### config.mk
export PLATFORM = ihp-sg13g2
export DESIGN_NAME = power_frame_ctrl
export DESIGN_NICKNAME = d
export VERILOG_FILES = /design/src/rtl/power_frame_ctrl.sv
export SDC_FILE = /design/constraint.sdc
export NUM_CORES = 1
export LEC_CHECK = 0
export ABC_CLOCK_PERIOD_IN_PS = 2580
export BUFFER_PORTS_ARGS = -buffer_cell sg13g2_buf_1
export CAP_MARGIN = 20
export CORE_AREA = 18 18 235 238
export DETAILED_ROUTE_END_ITERATION = 8
export DIE_AREA = 0 0 253 256
export GPL_TIMING_DRIVEN = 0
export PLACE_DENSITY = 0.78
export SKIP_LAST_GASP = 1
export SYNTH_ARGS = -nofsm -noshare
export SYNTH_HDL_FRONTEND = slang
export SYNTH_SLANG_ARGS = --single-unit
### constraint.sdc
create_clock -name clk -period 2.58 [get_ports clk]
set_clock_uncertainty 0.05 [all_clocks]
set_input_delay 0 -clock clk [delete_from_list [all_inputs] [get_ports clk]]
set_output_delay 0 -clock clk [all_outputs]
set_load 0.01 [all_outputs]
### src/rtl/power_frame_ctrl.sv
// Spectrum power frame sequencer: aligns FFT bins through an external squarer into the spectrum buffer,
// tracks the per-frame peak bin, flags length errors and supports single-shot or continuous capture.
module power_frame_ctrl #(
   parameter int NFFT_LOG2 = 10,
   parameter int SQ_LAT    = 2,
   parameter bit SKIP_DC   = 1'b1
) (
   input  logic                 clk,
   input  logic                 rst,
   input  logic                 start,
   input  logic                 cfg_continuous,
   input  logic                 fft_valid,
   input  logic                 fft_last,
   input  logic [31:0]          fft_real,
   input  logic [31:0]          fft_imag,
   output logic [31:0]          sq_real,
   output logic [31:0]          sq_imag,
   input  logic [63:0]          sq_data,
   input  logic                 buf_busy,
   output logic                 buf_wr_en,
   output logic [NFFT_LOG2-1:0] buf_wr_addr,
   output logic [63:0]          buf_wr_data,
   output logic                 busy,
   output logic                 frame_done,
   output logic [NFFT_LOG2-1:0] peak_bin,
   output logic [63:0]          peak_pow,
   output logic [15:0]          frame_cnt,
   output logic                 err_len
);

   typedef enum logic [2:0] {S_IDLE, S_ARM, S_CAP, S_FLUSH, S_DONE} state_t;

   localparam logic [NFFT_LOG2-1:0] FIRST_BIN = SKIP_DC ? NFFT_LOG2'(1) : '0;

   state_t               state, state_n;
   logic                 in_sync, bnd, cont;
   logic [NFFT_LOG2-1:0] bin_cnt;
   logic [SQ_LAT:0]      vld_p;
   logic [NFFT_LOG2-1:0] bin_p [SQ_LAT+1];
   logic [63:0]          run_pow;
   logic [NFFT_LOG2-1:0] run_bin;
   logic                 frame_go, beat, beat_top, beat_end, beat_err, wr_en;
   logic [NFFT_LOG2-1:0] beat_bin;

   // bnd marks that the previous valid beat closed a frame, so the next valid beat is bin 0
   assign frame_go = (state == S_ARM) && fft_valid && in_sync && bnd && !buf_busy;
   assign beat     = frame_go || ((state == S_CAP) && fft_valid);
   assign beat_bin = frame_go ? '0 : bin_cnt;
   assign beat_top = (beat_bin == '1);
   assign beat_end = beat && (fft_last || beat_top);
   assign beat_err = beat && (fft_last != beat_top);
   assign wr_en    = vld_p[SQ_LAT];

   always_comb begin
      state_n     = state;
      busy        = (state != S_IDLE);
      frame_done  = 1'b0;
      buf_wr_en   = wr_en;
      buf_wr_addr = '0;
      buf_wr_data = '0;
      if (wr_en) begin
         buf_wr_addr = bin_p[SQ_LAT];
         buf_wr_data = sq_data;
      end
      case (state)
         S_IDLE:  if (start) state_n = S_ARM;
         S_ARM:   if (frame_go) state_n = beat_end ? S_FLUSH : S_CAP;
         S_CAP:   if (beat_end) state_n = S_FLUSH;
         // the entry in the last slot is written this cycle, so only the earlier slots must drain
         S_FLUSH: if (vld_p[SQ_LAT-1:0] == '0) state_n = S_DONE;
         S_DONE: begin
            frame_done = 1'b1;
            state_n    = cont ? S_ARM : S_IDLE;
         end
         default: state_n = S_IDLE;
      endcase
   end

   always_ff @(posedge clk) begin
      if (rst) begin
         state     <= S_IDLE;
         in_sync   <= 1'b0;
         bnd       <= 1'b0;
         cont      <= 1'b0;
         err_len   <= 1'b0;
         bin_cnt   <= '0;
         vld_p     <= '0;
         sq_real   <= '0;
         sq_imag   <= '0;
         run_pow   <= '0;
         run_bin   <= '0;
         peak_bin  <= '0;
         peak_pow  <= '0;
         frame_cnt <= '0;
      end else begin
         state <= state_n;
         if (fft_valid) begin
            bnd <= fft_last;
            if (fft_last) in_sync <= 1'b1;
         end
         if ((state == S_IDLE) && start) begin
            cont    <= cfg_continuous;
            err_len <= 1'b0;
         end else if (beat_err) begin
            err_len <= 1'b1;
         end
         // stage 0: operands into the squarer, valid enters the alignment pipe
         vld_p <= {vld_p[SQ_LAT-1:0], beat};
         if (beat) begin
            bin_cnt <= beat_bin + 1'b1;
            sq_real <= fft_real;
            sq_imag <= fft_imag;
         end
         // stage SQ_LAT: result aligned with its bin, peak search on the written value
         if (wr_en) begin
            if (bin_p[SQ_LAT] == '0) begin
               run_pow <= SKIP_DC ? '0 : sq_data;
               run_bin <= FIRST_BIN;
            end else if (sq_data > run_pow) begin
               run_pow <= sq_data;
               run_bin <= bin_p[SQ_LAT];
            end
         end
         if (state == S_DONE) begin
            peak_bin  <= run_bin;
            peak_pow  <= run_pow;
            frame_cnt <= frame_cnt + 1'b1;
         end
      end
   end

   always_ff @(posedge clk) begin
      bin_p[0] <= beat_bin;
      for (int i = 1; i <= SQ_LAT; i++) bin_p[i] <= bin_p[i-1];
   end

endmodule

### Word-level counts from Yosys, hierarchy flattened

Memory sizes are Yosys's and may differ from the RTL's.
Cells that the tools add are included.

* reduce and logical (&&, ||, !) cells: 20
* $lt $le $gt $ge: 1
* eq/ne operators: 10
* add/sub/neg operators: 2
* mux-type cells: 15

Operator list (number)
* 64-bit two-way mux: 3
* 64-bit greater-than comparator: 1
* 10-bit two-way mux: 4
* 16-bit by 1-bit adder with 16-bit output, second input constant: 1
* 3-bit one-hot mux with 5 select lines: 1
* 3-bit two-way mux: 4
* 10-bit by 1-bit adder with 10-bit output, second input constant: 1
* 10-bit equality test, second input constant: 1
* 10-bit zero test: 1
* 1-bit logical AND: 8
* 2-bit != test, second input constant: 4
* 3-bit by 2-bit equality test with 1-bit output, second input constant: 2
* 2-bit AND reduction: 2
* 4-bit AND reduction: 1
* 3-bit by 1-bit equality test with 1-bit output, second input constant: 1
* 3-bit equality test, second input constant: 1
* 3-bit zero test: 1
* 1-bit two-way mux: 3
* 3-bit nonzero test: 1
* 2-bit zero test: 1
* 1-bit logical OR: 2
* 2-bit nonzero test: 1
* 2-bit OR reduction: 1
* 1-bit zero test: 1
* 1-bit != test: 1

* logic and storage cells: 63
* output and inout port bits: 232
* bits in registers: 248
* RAM bits: 30
* bits of input ports: 135
* memories kept: 1

Memories
* bin_p: words 3, bits a word 10, read ports 3, clocked after memory_dff 0, wr ports 3, RTL line 39 `logic [NFFT_LOG2-1:0] bin_p [SQ_LAT+1];`

### Logic depth before layout (Yosys ltp)

Gate-level depths: netlist of run 1.

* depth after elaboration: 12
* depth in mapped cells: 13
* depth with buffers taken out: 9

### Least setup slack after synthesis of run 1

No wires, ideal clock.

* kind: register to register
* start: reg run_pow[63]
* end: reg run_pow[10]
* buffers on the path: 4
* required time: 2411 ps
* data arrival time: 1632 ps
* path slack: 780 ps
* setup time: 119 ps
* period minus slack after synthesis: 1800 ps
* cell stages (with the launch flop): 14
* cells stage by stage: dfrbpq_1 > xor2_1 > nor4_2 > nand3_1 > or2_1 > buf_4 > or2_1 > or4_1 > nand3_1 > buf_8 > nand2_2 > buf_16 > buf_16 > mux2_1

* cells in the longest elaborated chain, start to end: 3

Ends and longest elaborated chain
* start, declared: RTL line 40 `logic [63:0] run_pow;`
* start signal, assigned: RTL line 117 `run_pow <= SKIP_DC ? '0 : sq_data;`
* start signal, assigned: RTL line 120 `run_pow <= sq_data;`
* 64-bit greater-than comparator: RTL line 119 `end else if (sq_data > run_pow) begin`
* 2-bit nonzero test (no source line)
* 2-bit AND reduction (no source line)

Every way passes these cells.
A chain may end at the register's enable or synchronous reset.

### Worst setup path in the final report of run 1

* start: reg run_pow[63]
* end: reg run_pow[18]

Same word-level chain as after synthesis.

==> results_dict.tcl, run 1 <==
set metrics [dict create \
    ys_top_cells_by_count "nand2_1, dfrbpq_1, and2_1" \
    gp_congestion 0.612 \
    criticalPathCategory "flip-flop to flip-flop" \
    grt_pass1_vias 13700 \
    outcome "finished clean" \
    cts_sinks 278 \
    hold_viol_final 0 \
    diodes 0 \
    synth_comb_area_leader "simple AND/OR/NAND/NOR gates" \
    maxCapViolCount 0 \
    coreArea_um2 46600 \
    p_leak_nw 958 \
    path_clk_slew_ps 30 \
    fin_hold_ws_ps 7.26 \
    pwr_density_cell_nw_per_um2 289 \
    cp.required_ps 2710 \
    clock-root-buffer "buf_8" \
    crit_start "run_pow[63]" \
    dr_total_vias 13600 \
    drv_fanout 0 \
    ys_ff_latch 278 \
    totalWireLength_um 69100 \
    drt_pre_antenna_iters 5 \
    dp_hpwl_um 50400 \
    synth_compound_area_frac 0.0820 \
    yosys.area.top_type "dfrbpq_1" \
    crit_fanout 8 \
    synth_cells 1529 \
    io_pins 367 \
    drtIter0Drc 945 \
    synth_area_leaders "dfrbpq_1, nand2_1, and2_1" \
    synth_top_area_share 0.533 \
    worstMarginPinSlew_ps 363 \
    pwr-share-comb 0.045 \
    peakVddDrop_mv 4.32 \
    postPlaceCellArea_um2 30800 \
    setup_viol 0 \
    r2r-start "run_pow[63]" \
    clockBufferDepth 3 \
    syn_area_per_cell_um2 16.7 \
    grt_max_degree 11 \
    nWellTaps 0 \
    setup_tns_ps 0 \
    initial_utilization 0.548 \
    design_area_um2 35000 \
    synth.most_common_cell "nand2_1" \
    antenna_found_initial 0 \
    cts_inserted_buffers 44 \
    cts_tree "built" \
    clkPwrFrac 0.376 \
    grt_pass1_wl_um 103000 \
    yosysUniqueCellTypes 34 \
    maxSlewHeadroom 0.855 \
    period_minus_slack_ps 2450 \
    max_freq_ghz 0.408 \
    wl_per_cell_um 28.3 \
    die-area_um2 64800 \
    pwr-share-seq 0.579 \
    p_switching_w 0.00155 \
    drive_gt1_frac 0.0320 \
    io_buffer_count 364 \
    p_int_w 0.00856 \
    cts_htree_levels 3 \
    yosys_warnings 2 \
    synth-xor-area-share 0.0318 \
    arrival_ps 2590 \
    start_kind "flip-flop" \
    switching_share 0.153 \
    crit_path_end_kind "flip-flop" \
    hold_path.class "primary input to flip-flop" \
    drc 0 \
    syn-cell-area_um2 25500 \
    rows 57 \
    nNetsFinal 2569 \
    final_max_slew_viol_count 0 \
    worstHoldStart "sq_data[26]" \
    grt_usage 0.138 \
    ys_seq_area_frac 0.533 \
    die_x_um 253 \
    routed_via_density 5.59 \
    synth-simple-area-share 0.255 \
    worstSkewPairLatency_ps 300 \
    die_height_um 256 \
    synth_ff_type "dfrbpq_1" \
    ant_nets 0 \
    fin_crit_sh 0.951 \
    gr-total-overflow 0 \
    muxShareOfSynthArea 0.0497 \
    syn_to_final_growth_pct 37.1 \
]
## worst max-delay path, stage by stage (launching register included)
cell and delay [ps]:
dfrbpq_1 230, xor2_1 130, nor4_2 200, nand3_1 160
or2_1 140, buf_4 90, nor4_2 130, buf_2 140
nand3b_1 160, and2_1 130, buf_8 90, nand2_2 50
buf_16 80, buf_8 120, buf_16 90, buf_2 160
mux2_1 190
## sequential cells by signal, summed over array words and instances, names as in the netlist
signal and count:
cont 1, frame_cnt 16, vld_p 3, peak_bin 10
bnd 1, sq_imag 32, state 3, err_len 1
run_pow 64, bin_cnt 10, peak_pow 64, sq_real 32
in_sync 1, bin_p 30, run_bin 10
## power groups by stage
| stage | Clock, W | Combinational, W | Sequential [W] |
|---|---|---|---|
| 2_1_floorplan | 0 | 0.000164 | 0.00590 |
| 4_1_cts | 0.00381 | 0.000428 | 0.00585 |
| 3_5_place_dp | 0 | 0.000305 | 0.00590 |
| 5_1_grt | 0.00397 | 0.000494 | 0.00585 |
| 6_report | 0.00380 | 0.000454 | 0.00585 |
| 3_3_place_gp | 0 | 0.000283 | 0.00590 |
## stage by stage
stage	total power, W	worst slack, ps	cells	utilization
6_report	0.0101	126	2438	0.751
3_3_place_gp	0.00618	398	2170	0.647
5_1_grt	0.0103	-20.0	2438	0.751
3_5_place_dp	0.00621	-447	2255	0.661
4_1_cts	0.0101	27.2	2436	0.751
2_1_floorplan	0.00606	780	1806	-
## final cells by class
cell class / instances / area (um2)
Tie cell: 278 / 2020
Clock inverter: 1 / 7.26
Multi-Input combinational cell: 1114 / 10700
Fill cell: 2010 / 11600
Inverter: 39 / 212
Buffer: 97 / 1010
Timing Repair Buffer: 582 / 5440
Clock buffer: 49 / 2030
Sequential cell: 278 / 13600
## final timing paths
path / end / slack [ps] / depth (start not counted)
max: run_pow[18] / 130 / 16
min: run_pow[26] / 7 / 3
max reg2reg: run_pow[18] / 130 / 16
min reg2reg: bin_p[0][10] / 140 / 0
## cells in the final DEF, fill, tap and decap left out, types with 2 or more instances in the layout
cell type        n
dlygate4sd3_1  131
mux2_1          70
nor4_1          11
and2_1         194
or4_1            4
a221oi_1         9
nand3_1         29
o21ai_1         34
a21o_1           2
nor2_1          39
nor4_2           5
xnor2_1         21
and3_1           5
buf_8           12
a22oi_1         11
tiehi          278
nand2_1        303
a21oi_1        165
buf_2            9
dfrbpq_1       278
nand3b_1         4
inv_1           39
buf_16          47
nor2b_1         42
or2_1            6
nand2b_1        69
nor3_1          36
xor2_1          35
nand4_1         13
buf_1          528
and4_1           4
## per-layer routing
layer | track usage | wire length (um) | up-vias
Metal1 | - | - | 6806
Metal2 | 0.368 | 36900 | 6261
Metal3 | 0.196 | 27900 | 565
Metal4 | 0.00939 | 4320 | 0
Metal5 | 0 | 0 | -
## logic make-up (layout without fill, tap and decap cells)
family,Yosys count,after routing
xor+xnor,56,56
other cells,1,278
buf+inv,136,768
mux,70,70
flops,278,278
simple gates,766,766
compound gates,222,222
## timing repair
| item | 4_1_cts | 5_1_grt |
|---|---|---|
| pin swaps | 1 | 2 |
| endpoints found under the setup margin | 62 | 48 |
| resized for setup | 8 | 1 |
| setup buffers | 0 | 1 |
| hold endpoints to repair | 132 | 0 |
| hold buffers | 131 | 0 |
Power figures use the tool's default switching activity.
==> run 2, diff against run 1 <==
--- a/config.mk
+++ b/config.mk
@@ -13,6 +13,7 @@
 export DIE_AREA = 0 0 253 256
 export GPL_TIMING_DRIVEN = 0
 export PLACE_DENSITY = 0.78
+export REMOVE_ABC_BUFFERS = 1
 export SKIP_LAST_GASP = 1
 export SYNTH_ARGS = -nofsm -noshare
 export SYNTH_HDL_FRONTEND = slang
==> results_dict.tcl, run 2 (synthesis results as in run 1) <==
set metrics [dict create \
    worstMarginPinSlew_ps 282 \
    crit_fanout 6 \
    path_clk_slew_ps 30 \
    fin_crit_sh 0.919 \
    maxCapViolCount 0 \
    wl_per_cell_um 27.9 \
    maxSlewHeadroom 0.887 \
    final_max_slew_viol_count 0 \
    r2r_cells 12 \
    rsz0062_at_grt "false" \
    cts_htree_levels 3 \
    peakVddDrop_mv 5.36 \
    cts_sinks 278 \
    totalWireLength_um 67100 \
    ant_nets 0 \
    r2r_slack_ps 220 \
    drive_gt1_frac 0.0349 \
    grt_pass1_wl_um 101000 \
    dr_total_vias 13500 \
    finalPower_w 0.0101 \
    grt_max_degree 9 \
    cts_tree "built" \
    hold_end "run_pow[17]" \
    pwr_density_cell_nw_per_um2 292 \
    cp.required_ps 2700 \
    io_pins 367 \
    outcome "finished clean" \
    final_common_cell "buf_1" \
    fill_cells 2007 \
    grt_pass1_vias 13400 \
    drv_fanout 0 \
    layout_setup_ws_ps 209 \
    r2r-start "state[0]" \
    die_height_um 256 \
    crit_path_end_kind "flip-flop" \
    hold_path.class "primary input to flip-flop" \
    nNetsFinal 2541 \
    final_cell_mix "buf_1, nand2_1, tiehi" \
    antenna_found_initial 0 \
    drt_pre_antenna_iters 5 \
    worstHoldStart "sq_data[17]" \
    period_minus_slack_ps 2370 \
    die_x_um 253 \
    diodes 0 \
    setup_tns_ps 0 \
    max_freq_ghz 0.422 \
    design_area_um2 34600 \
    p_leak_nw 986 \
    criticalPathCategory "primary input to flip-flop" \
    drc 0 \
    r2r-end "peak_pow[49]" \
    start_kind "primary input" \
    hold_viol_final 0 \
    dp_hpwl_um 48200 \
    clockBufferDepth 3 \
    dpl_worst_slack_ps -283 \
    initial_utilization 0.548 \
    holdPathStages 3 \
    grt_usage 0.134 \
    gr-total-overflow 0 \
    arrival_ps 2490 \
    postPlaceCellArea_um2 30200 \
    multiInputGateArea_um2 10800 \
    worstSkewPairLatency_ps 310 \
    setup_viol 0 \
    seq_area_um2 13600 \
    syn_to_final_growth_pct 35.3 \
    rows 57 \
    coreArea_um2 46600 \
    drtIter0Drc 982 \
    cts_inserted_buffers 44 \
    nWellTaps 0 \
    io_buffer_count 366 \
    gp_congestion 0.615 \
    largestRegisters "peak_pow (64), run_pow (64)" \
    die-area_um2 64800 \
    routed_via_density 5.59 \
    clock-root-buffer "buf_8" \
]
[run 2: worst max path at each step]
stage,endpoint,slack [ps],from,depth (start not counted)
floorplan,frame_cnt[2],-630,state[0],6
global placement,run_pow[42],-3770,rst,4
detailed placement,run_pow[3],-280,run_pow[41],13
CTS,run_bin[8],-30,run_pow[63],22
global route,run_bin[0],10,run_pow[33],20
finish,run_bin[8],210,sq_data[62],22
[run 2: final cells by class]
type                    count  area share
tie cells                 278      0.0584
repair buffers            651       0.171
inverters                  39     0.00619
clock inverters             1    0.000210
flip-flops and latches    278       0.394
multi-input cells        1114       0.311
clock buffers              49      0.0586
[run 2: worst max-delay path, cell delays in order]
cell	delay [ps]
dlygate4sd3_1	370
buf_1	130
xor2_1	140
nor4_2	210
nand3_1	170
or2_2	200
nor4_2	140
nand3b_1	180
buf_2	110
buf_1	60
buf_1	60
buf_1	60
buf_1	70
buf_1	60
buf_1	60
buf_1	60
buf_1	60
buf_1	60
buf_1	70
nand2_2	70
o21ai_1	70
a21oi_1	80
[run 2: per-layer routing]
layer   GRT usage  routed length, um  up-vias
Metal2      0.355              35700     6229
Metal4     0.0126               4180        4
Metal1          -                  -     6736
Metal5          0                 17        -
Metal3      0.190              27300      499
[run 2: metrics by stage]
step / hold WS, ps / instances / utilization
after floorplan: 2.72 / 1709 / -
after global placement: 120 / 2075 / 0.626
after global routing: 15.3 / 2410 / 0.741
after CTS: 5.07 / 2403 / 0.739
final: 25.1 / 2410 / 0.741
after detailed placement: 123 / 2208 / 0.647
[run 2: repair_timing]
| action | CTS | global route |
|---|---|---|
| hold buffers | 130 | 0 |
| cloned | 0 | 0 |
| resized for setup | 8 | 16 |
| setup buffers | 15 | 10 |
| pin swaps | 2 | 19 |
| setup endpoints to repair | 36 | 63 |
| endpoints found under the hold margin | 130 | 0 |
[run 2: report_power, final]
group | switching, W | internal, W
combinational | 0.000236 | 0.000202
clock | 0.00130 | 0.00250
sequential | 0.00000377 | 0.00585
==> run 3, diff against run 2 <==
--- a/config.mk
+++ b/config.mk
@@ -8,11 +8,13 @@
 export ABC_CLOCK_PERIOD_IN_PS = 2580
 export BUFFER_PORTS_ARGS = -buffer_cell sg13g2_buf_1
 export CAP_MARGIN = 20
-export CORE_AREA = 18 18 235 238
+export CORE_AREA = 18 18 233 236
+export CTS_BUF_LIST = sg13g2_buf_8
 export DETAILED_ROUTE_END_ITERATION = 8
-export DIE_AREA = 0 0 253 256
+export DIE_AREA = 0 0 251 254
 export GPL_TIMING_DRIVEN = 0
-export PLACE_DENSITY = 0.78
+export PLACE_DENSITY = 0.8
+export RECOVER_POWER = 100
 export REMOVE_ABC_BUFFERS = 1
 export SKIP_LAST_GASP = 1
 export SYNTH_ARGS = -nofsm -noshare
==> results_dict.tcl, run 3 (synthesis results as in run 1) <==
set metrics [dict create \
    criticalPathCategory "flip-flop to flip-flop" \
    grt_usage 0.134 \
    syn_to_final_growth_pct 31.7 \
    hold_path.class "primary input to flip-flop" \
    crit_path_end_kind "flip-flop" \
    cts_tree "built" \
    p_leak_nw 1010 \
    largestRegisters "peak_pow (64), run_pow (64)" \
    die_x_um 251 \
    hold_viol_final 0 \
    clock-root-buffer "buf_8" \
    design_area_um2 33700 \
    gp_congestion 0.619 \
    initial_utilization 0.553 \
    r2r_slack_ps 120 \
    drtIter0Drc 1040 \
    r2r_cells 12 \
    coreArea_um2 46200 \
    dp_hpwl_um 48100 \
    ant_nets 0 \
    nWellTaps 0 \
    nNetsFinal 2539 \
    dr_total_vias 13500 \
    grt_pass1_vias 13400 \
    gr-total-overflow 0 \
    max_freq_ghz 0.407 \
    drive_gt1_frac 0.0315 \
    cp_cell_sequence "xor2_1, nor4_2, nand3_1, or2_2, nor4_2, nand3b_1, buf_1, and2_1, nand2_2, buf_1, buf_1, mux2_1" \
    worstSkewPairLatency_ps 280 \
    setup_viol 0 \
    r2r-end "run_pow[56]" \
    period_minus_slack_ps 2460 \
    io_buffer_count 366 \
    final_cell_mix "buf_1, nand2_1, tiehi" \
    max_stage_delay_ps 270 \
    maxSlewHeadroom 0.864 \
    fin_hold_ws_ps 15.2 \
    die-area_um2 63800 \
    routed_via_density 5.60 \
    outcome "finished clean" \
    rows 57 \
    cts_htree_levels 3 \
    cts_inserted_buffers 44 \
    rsz0062_at_grt "true" \
    cpMaxStageDelayCell "buf_1" \
    diodes 0 \
    fin_crit_sh 0.953 \
    final_common_cell "buf_1" \
    maxCapViolCount 0 \
    path_common_cell "buf_1" \
    drv_fanout 0 \
    drc 0 \
    die_height_um 254 \
    finalNonFillerCells 2409 \
    final_max_slew_viol_count 0 \
    io_pins 367 \
    worstHoldStart "sq_data[37]" \
    clockBufferDepth 3 \
    cp.required_ps 2690 \
    totalWireLength_um 66600 \
    path_clk_slew_ps 40 \
    antenna_found_initial 0 \
    worstMarginPinSlew_ps 342 \
    arrival_ps 2570 \
    finalPower_w 0.00878 \
    cts_sinks 278 \
    r2r-start "run_pow[62]" \
    fill_cells 1972 \
    pwr_density_cell_nw_per_um2 261 \
    start_kind "flip-flop" \
    wl_per_cell_um 27.6 \
    postPlaceCellArea_um2 30200 \
    holdPathStages 3 \
    hold_end "run_pow[37]" \
    grt_pass1_wl_um 99400 \
    dp_cells 2209 \
    grt_max_degree 9 \
    crit_fanout 8 \
    drt_pre_antenna_iters 5 \
    peakVddDrop_mv 4.48 \
]
[run 3: changes by cell type in the layout (fill, tap and decap cells not counted), moves of 2 or more]
cell           change
dlygate4sd3_1      -3
buf_8             +40
buf_2              -4
buf_1              +4
inv_1              +3
buf_16            -40
inv_2              -2
[run 3: worst max-delay path by stage]
stage,cells past startpoint,end,from
floorplan,6,frame_cnt[2],state[0]
global placement,4,run_pow[21],rst
detailed placement,12,run_pow[29],run_pow[57]
CTS,21,run_bin[3],run_pow[63]
global route,20,run_bin[0],run_pow[63]
finish,12,run_pow[56],run_pow[62]
[run 3: metal layers]
metal	part of all wire	wire, um	global-route usage
Metal4	0.067	4450	0.0102
Metal3	0.41	27600	0.196
Metal5	0.00086	57	0
Metal2	0.52	34500	0.344
[run 3: stage by stage]
stage               setup slack [ps]   util  TNS, ps
finish                           122  0.728        0
CTS                            -10.5  0.725    -17.8
global placement               -3600  0.632  -544650
detailed placement              -236  0.653    -2270
floorplan                       -627      -   -35700
global route                   -57.6  0.728     -612
[run 3: area by class of cell]
class / instances / area (um2) / area share
tie cells: 278 / 2020 / 0.0600
flip-flops and latches: 278 / 13600 / 0.405
repair buffers: 649 / 5880 / 0.175
clock buffers: 49 / 1160 / 0.0343
inverters: 39 / 212 / 0.00631
multi-input cells: 1114 / 10700 / 0.319
clock inverters: 2 / 10.9 / 0.000324
[run 3: report_power, final]
group          internal, W  switching, W  total, W
clock              0.00140       0.00110   0.00250
sequential         0.00584    0.00000311   0.00584
combinational     0.000200      0.000235  0.000435
total              0.00744       0.00134   0.00878
[run 3: critical path: cells and delay by family, from the launching register on]
family | cells | cell delay [ps]
mux | 1 | 230
flops | 1 | 200
buf+inv | 3 | 570
xor+xnor | 1 | 120
simple gates | 7 | 1160
[run 3: timing repair]
item / in CTS / in global routing
pin swaps: 1 / 16
setup buffers: 12 / 12
hold buffers: 127 / 0
endpoints found under the setup margin: 21 / 63
endpoints found under the hold margin: 126 / 0
resized for setup: 4 / 18
